--- config.mk ---
export PLATFORM = ihp-sg13g2
export DESIGN_NAME = fpga_config_loader
export DESIGN_NICKNAME = d
export VERILOG_FILES = /design/src/rtl/fpga_cfg_pkg.sv /design/src/rtl/cfg_phase_timer.sv /design/src/rtl/fpga_config_loader.sv
export SDC_FILE = /design/constraint.sdc
export NUM_CORES = 1
export LEC_CHECK = 0
export CAP_MARGIN = 40
export CORE_ASPECT_RATIO = 1.25
export CORE_MARGIN = 24
export CORE_UTILIZATION = 55
export CTS_CLUSTER_SIZE = 4
export DETAILED_ROUTE_END_ITERATION = 10
export DONT_BUFFER_PORTS = 1
export PLACE_DENSITY = 0.73
export SYNTH_ARGS = -nofsm -noshare
export SYNTH_HDL_FRONTEND = slang
export SYNTH_HIERARCHICAL = 1
export SYNTH_SLANG_ARGS = --single-unit
--- constraint.sdc ---
create_clock -name clk_i -period 2.2 [get_ports clk_i]
set_clock_uncertainty 0.1 [all_clocks]
set_input_delay 0.11 -clock clk_i [delete_from_list [all_inputs] [get_ports clk_i]]
set_output_delay 0.11 -clock clk_i [all_outputs]
set_load 0.005 [all_outputs]
--- src/rtl/fpga_cfg_pkg.sv ---
// Shared types and helpers for the fpgav2 serial configuration loader.
// Holds the default chain geometry, the loader state encoding and word-count math.
package fpga_cfg_pkg;

  localparam int unsigned CHAIN_LEN_DEFAULT = 1480;
  localparam int unsigned WORD_W_DEFAULT    = 32;

  typedef enum logic [2:0] {
    StIdle,
    StFetch,
    StSetup,
    StHigh,
    StLow,
    StFinish
  } cfg_state_e;

  function automatic int unsigned words_per_load(input int unsigned len, input int unsigned w);
    return (len + w - 1) / w;
  endfunction

endpackage

--- src/rtl/cfg_phase_timer.sv ---
// Down-counter that times one prog_clk phase of Div clk cycles.
// Reloads whenever disabled so every timed phase starts from a full count.
module cfg_phase_timer #(
  parameter int unsigned Div = 1
) (
  input  logic clk_i,
  input  logic rst_i,
  input  logic en_i,
  output logic phase_done_o
);

  localparam int unsigned CntW = (Div > 1) ? $clog2(Div) : 1;
  localparam logic [CntW-1:0] CntMax = CntW'(Div - 1);

  logic [CntW-1:0] cnt_q, cnt_d;

  assign phase_done_o = en_i && (cnt_q == '0);

  always_comb begin
    cnt_d = cnt_q;
    if (!en_i || (cnt_q == '0)) begin
      cnt_d = CntMax;
    end else begin
      cnt_d = cnt_q - 1'b1;
    end
  end

  always_ff @(posedge clk_i) begin
    if (rst_i) begin
      cnt_q <= CntMax;
    end else begin
      cnt_q <= cnt_d;
    end
  end

endmodule

--- src/rtl/fpga_config_loader.sv ---
// Streams bitstream words LSB-first into the fpgav2 program chain while
// capturing the previous chain contents from prog_out as readback words.
module fpga_config_loader
  import fpga_cfg_pkg::*;
#(
  parameter int unsigned CHAIN_LEN = CHAIN_LEN_DEFAULT,
  parameter int unsigned WORD_W    = WORD_W_DEFAULT,
  parameter int unsigned CLK_DIV   = 1
) (
  input  logic                           clk_i,
  input  logic                           rst_i,
  input  logic                           start_i,
  input  logic                           abort_i,
  input  logic [WORD_W-1:0]              cfg_data_i,
  input  logic                           cfg_valid_i,
  output logic                           cfg_ready_o,
  output logic                           prog_in_o,
  output logic                           prog_clk_o,
  output logic                           prog_en_o,
  input  logic                           prog_out_i,
  output logic [WORD_W-1:0]              rb_data_o,
  output logic                           rb_valid_o,
  output logic                           busy_o,
  output logic                           done_o,
  output logic                           aborted_o,
  output logic [$clog2(CHAIN_LEN+1)-1:0] bit_count_o
);

  localparam int unsigned BcW = $clog2(CHAIN_LEN + 1);
  localparam int unsigned WbW = (WORD_W > 1) ? $clog2(WORD_W) : 1;
  localparam logic [BcW-1:0] LastBit     = BcW'(CHAIN_LEN - 1);
  localparam logic [WbW-1:0] LastWordBit = WbW'(WORD_W - 1);

  cfg_state_e        state_q, state_d;
  logic [WORD_W-1:0] shift_q, shift_d;
  logic [WORD_W-1:0] rb_shift_q, rb_shift_d;
  logic [WORD_W-1:0] rb_data_q, rb_data_d;
  logic [WbW-1:0]    word_bit_q, word_bit_d;
  logic [BcW-1:0]    bit_count_q, bit_count_d;
  logic              rb_valid_q, rb_valid_d;
  logic              aborted_q, aborted_d;

  logic timed;
  logic phase_done;
  logic last_bit;
  logic word_end;

  assign timed    = (state_q == StSetup) || (state_q == StHigh) || (state_q == StLow);
  assign last_bit = (bit_count_q == LastBit);
  assign word_end = (word_bit_q == LastWordBit);

  cfg_phase_timer #(
    .Div (CLK_DIV)
  ) u_phase_timer (
    .clk_i        (clk_i),
    .rst_i        (rst_i),
    .en_i         (timed),
    .phase_done_o (phase_done)
  );

  always_comb begin
    state_d     = state_q;
    shift_d     = shift_q;
    rb_shift_d  = rb_shift_q;
    rb_data_d   = rb_data_q;
    word_bit_d  = word_bit_q;
    bit_count_d = bit_count_q;
    rb_valid_d  = 1'b0;
    aborted_d   = aborted_q;

    unique case (state_q)
      StIdle: begin
        if (start_i) begin
          state_d     = StFetch;
          aborted_d   = 1'b0;
          bit_count_d = '0;
          word_bit_d  = '0;
        end
      end
      StFetch: begin
        if (cfg_valid_i) begin
          shift_d    = cfg_data_i;
          word_bit_d = '0;
          state_d    = StSetup;
        end
      end
      StSetup: begin
        if (phase_done) begin
          // Chain-end bit before this shift; clearing on bit 0 zero-pads a short final word.
          if (word_bit_q == '0) begin
            rb_shift_d = '0;
          end
          rb_shift_d[word_bit_q] = prog_out_i;
          if (word_end || last_bit) begin
            rb_valid_d = 1'b1;
            rb_data_d  = rb_shift_d;
          end
          state_d = StHigh;
        end
      end
      StHigh: begin
        if (phase_done) begin
          state_d = StLow;
        end
      end
      StLow: begin
        if (phase_done) begin
          bit_count_d = bit_count_q + 1'b1;
          shift_d     = shift_q >> 1;
          word_bit_d  = word_bit_q + 1'b1;
          if (last_bit) begin
            state_d = StFinish;
          end else if (word_end) begin
            state_d = StFetch;
          end else begin
            state_d = StSetup;
          end
        end
      end
      StFinish: begin
        state_d = StIdle;
      end
      default: begin
        state_d = StIdle;
      end
    endcase

    // Abort beats a same-cycle handshake, readback completion or finish.
    if (abort_i && (state_q != StIdle)) begin
      state_d    = StIdle;
      aborted_d  = 1'b1;
      rb_valid_d = 1'b0;
      rb_data_d  = rb_data_q;
    end
  end

  always_ff @(posedge clk_i) begin
    if (rst_i) begin
      state_q     <= StIdle;
      shift_q     <= '0;
      rb_shift_q  <= '0;
      rb_data_q   <= '0;
      word_bit_q  <= '0;
      bit_count_q <= '0;
      rb_valid_q  <= 1'b0;
      aborted_q   <= 1'b0;
    end else begin
      state_q     <= state_d;
      shift_q     <= shift_d;
      rb_shift_q  <= rb_shift_d;
      rb_data_q   <= rb_data_d;
      word_bit_q  <= word_bit_d;
      bit_count_q <= bit_count_d;
      rb_valid_q  <= rb_valid_d;
      aborted_q   <= aborted_d;
    end
  end

  assign cfg_ready_o = (state_q == StFetch) && !abort_i;
  assign prog_en_o   = timed || (state_q == StFetch);
  assign prog_clk_o  = (state_q == StHigh);
  assign prog_in_o   = timed && shift_q[0];
  assign busy_o      = (state_q != StIdle);
  assign done_o      = (state_q == StFinish);
  assign rb_data_o   = rb_data_q;
  assign rb_valid_o  = rb_valid_q;
  assign aborted_o   = aborted_q;
  assign bit_count_o = bit_count_q;

endmodule
==> impl_metrics.env <==
export IMPL_outcome="finished with violations"
export IMPL_violations="max-fanout violations"
export IMPL_cts_tree="done"
export IMPL_fmax_ghz=0.493
export IMPL_r2r_end="shift_q[18]$_SDFFE_PP0P_"
export IMPL_setup_ws_ns=0.173
export IMPL_tns_ns=0
export IMPL_detail_route_antenna_nets=0
export IMPL_cts_made_buffers=49
export IMPL_synthToLayoutAreaGrowth_pct=25.9
export IMPL_h_tree_depth=5
export IMPL_critPathArrivalTime_ns=2.17
export IMPL_wl_um=27000
export IMPL_dieArea_sq_mm=0.0390
export IMPL_holdPathStages=3
export IMPL_drt_iter0_drc=548
export IMPL_final_common_cell="nor2_1"
export IMPL_die_h_um=215
export IMPL_postLayoutCoreUtil_pct=71.1
export IMPL_seq_area_frac_synth_pct=47.2
export IMPL_synth_cell_types=34
export IMPL_min_path_type="in2reg"
export IMPL_fanout_violations=1
export IMPL_dp_cells=914
export IMPL_nets=1071
export IMPL_clk_latency_ns=0.36
export IMPL_clock_root_buffer="buf_8"
export IMPL_cp_max_fo=7
export IMPL_placementRows=43
export IMPL_dr_pass1_iters=4
export IMPL_diodes=0
export IMPL_critPathLaunchType="flop"
export IMPL_regToRegSetupSlack_ns=0.17
export IMPL_tightestPinTransition_ns=0.359
export IMPL_final_setup_viol_count=0
export IMPL_drc=0
export IMPL_relSlewSlack_pct=85.7
export IMPL_drive_gt1_share_pct=6.34
export IMPL_instances_no_fill=1041
export IMPL_synth_ff_type="dfrbpq_1"
export IMPL_critical_path_class="reg2reg"
export IMPL_holdWs_ns=0.0151
export IMPL_dpl_cell_area_sq_mm=0.0129
export IMPL_portBuffers=0
export IMPL_grt_overflow=0
export IMPL_wl_per_cell_um=26.0
export IMPL_final_max_slew_violation_count=0
export IMPL_cts_sinks=118
export IMPL_swShare_pct=16.8
export IMPL_synth_area_sq_mm=0.0122
export IMPL_pwr_share_comb_pct=4.7
export IMPL_place_congestion=0.535
export IMPL_hpwl_um=18300
export IMPL_grt_pass1_wl_um=42000
export IMPL_fin_crit_ns=2.03
export IMPL_min_from="rst_i"
export IMPL_endpoint_kind="flop"
export IMPL_ir_drop_uv=7180
export IMPL_worstHoldEndpoint="rb_shift_q[0]$_SDFFE_PP0P_"
export IMPL_synth_warnings=4
export IMPL_grtUsageTotal_pct=9.30
export IMPL_grt_pass1_vias=6271
export IMPL_grt_max_degree=71
export IMPL_leakage_nw=493
export IMPL_maxCapViolations=0
export IMPL_path_clk_slew_ns=0.02
export IMPL_p_sw_mw=1.07
export IMPL_vias=6328
export IMPL_initial_core_util_pct=56.5
export IMPL_ys_seq_elements=118
export IMPL_hold_viol_final=0
export IMPL_vias_per_cell=6.08
export IMPL_preCtsSetupSlack_ns=0.121
export IMPL_critPathRequiredTime_ns=2.34
export IMPL_p_seq_share_pct=47.5
export IMPL_metal4WireLength_um=1170
export IMPL_internal_power_mw=5.29
export IMPL_antenna_found_initial=0
export IMPL_core_area_sq_mm=0.0217
export IMPL_clk_path_buf_depth=3
export IMPL_fin_area_sq_mm=0.0154
export IMPL_syn_avg_cell_area_sq_um=15.3
export IMPL_die_width_um=181
export IMPL_timing_final_crit_share_pct=92.1
export IMPL_tap_cells=0
export IMPL_pin_count=89
export IMPL_r2r_cells=11
export IMPL_cellPowerDensity_mw_per_mm2=412
export IMPL_timing_rr_start="state_q[1]$_SDFFE_PP0P_"
export IMPL_rsz0062_at_grt="no"
export IMPL_final_cell_mix="169 x nor2_1, 118 x dfrbpq_1, 118 x tiehi"
export IMPL_wl_metal3_um=11100
export IMPL_clockPowerShare_pct=47.9
export IMPL_wl_metal2_um=14700
export IMPL_power_mw=6.36
export IMPL_synthCells=800
metal layers:
layer | part of all wire (%) | global-route usage [%] | vias up
Metal2 | 54 | 24.7 | 2951
Metal1 | - | - | 3184
Metal4 | 4.3 | 0.573 | 4
Metal5 | 0.070 | 0 | -
Metal3 | 41 | 13.4 | 189
power by group through the flow:
stage,sequential [mW],combinational (mW),clock (mW)
after CTS,3.02,0.277,3.05
final,3.02,0.297,3.04
after floorplan,3.03,0.187,0
after global routing,3.02,0.329,3.18
after detailed placement,3.04,0.202,0
after global placement,3.04,0.195,0
worst max-delay path, cell delays in order, from the launching register on:
cell	delay (ns)
dfrbpq_1	0.20
buf_2	0.13
inv_2	0.08
o21ai_1	0.12
nor2b_2	0.15
nand2_1	0.07
nand2b_1	0.12
a21o_2	0.23
buf_1	0.15
nor2_1	0.11
nor3_1	0.06
dlygate4sd3_1	0.38
area by class of cell:
type                    instances  area, sq um
clock buffers                  49         1500
clock inverters                10         54.4
fillers                      1018         6270
inverters                      21          116
multi-input cells             583         5600
flip-flops and latches        118         5780
tie cells                     119          864
repair buffers                141         1510
cells in the mapped netlist, types with 19 or more instances:
| library cell | n | area (sq um) |
|---|---|---|
| dfrbpq_1 | 118 | 5780 |
| buf_2 | 24 | 218 |
| and2_1 | 19 | 172 |
| nor3_1 | 88 | 798 |
| inv_1 | 21 | 114 |
| mux2_1 | 44 | 798 |
| nand2_1 | 40 | 290 |
| nor2_1 | 169 | 1230 |
| nand3_1 | 31 | 281 |
| buf_1 | 38 | 276 |
| o21ai_1 | 43 | 390 |
| a21oi_1 | 45 | 408 |
cells by family after synthesis:
family	share of synthesized area [%]
DFF	47.2
buffers and inverters	7.02
xor gates and xnor gates	1.30
and+or+nand+nor	29.2
AOI/OAI and AO/OA	8.53
other	0.178
muxes	6.52
how the worst max path moves through the flow:
stage | startpoint | cells after the start | endpoint | slack, ns
2_1_floorplan | state_q[1]$_SDFFE_PP0P_ | 14 | rb_data_o[14]$_SDFFE_PP0P_ | 0.29
3_3_place_gp | state_q[1]$_SDFFE_PP0P_ | 11 | rb_data_o[9]$_SDFFE_PP0P_ | 0.20
3_5_place_dp | state_q[1]$_SDFFE_PP0P_ | 11 | rb_data_o[9]$_SDFFE_PP0P_ | 0.12
4_1_cts | state_q[1]$_SDFFE_PP0P_ | 10 | rb_shift_q[16]$_SDFFE_PP0P_ | 0.03
5_1_grt | state_q[1]$_SDFFE_PP0P_ | 11 | shift_q[29]$_SDFFE_PP0P_ | 0.01
6_report | state_q[1]$_SDFFE_PP0P_ | 11 | shift_q[18]$_SDFFE_PP0P_ | 0.17
timing repair:
action	CTS	global route
setup buffers	0	4
endpoints found under the hold margin	110	0
setup endpoints to repair	0	32
hold buffers	52	0
resized for setup	0	7
state kept, by name, summed over array words and instances, names as in the netlist:
signal / flops
rb_data_o: 32
rb_shift_q: 32
shift_q: 32
bit_count_o: 11
word_bit_q: 5
state_q: 3
aborted_o: 1
rb_valid_o: 1
u_phase_timer/cnt_q: 1
Power figures use the tool's default switching activity.
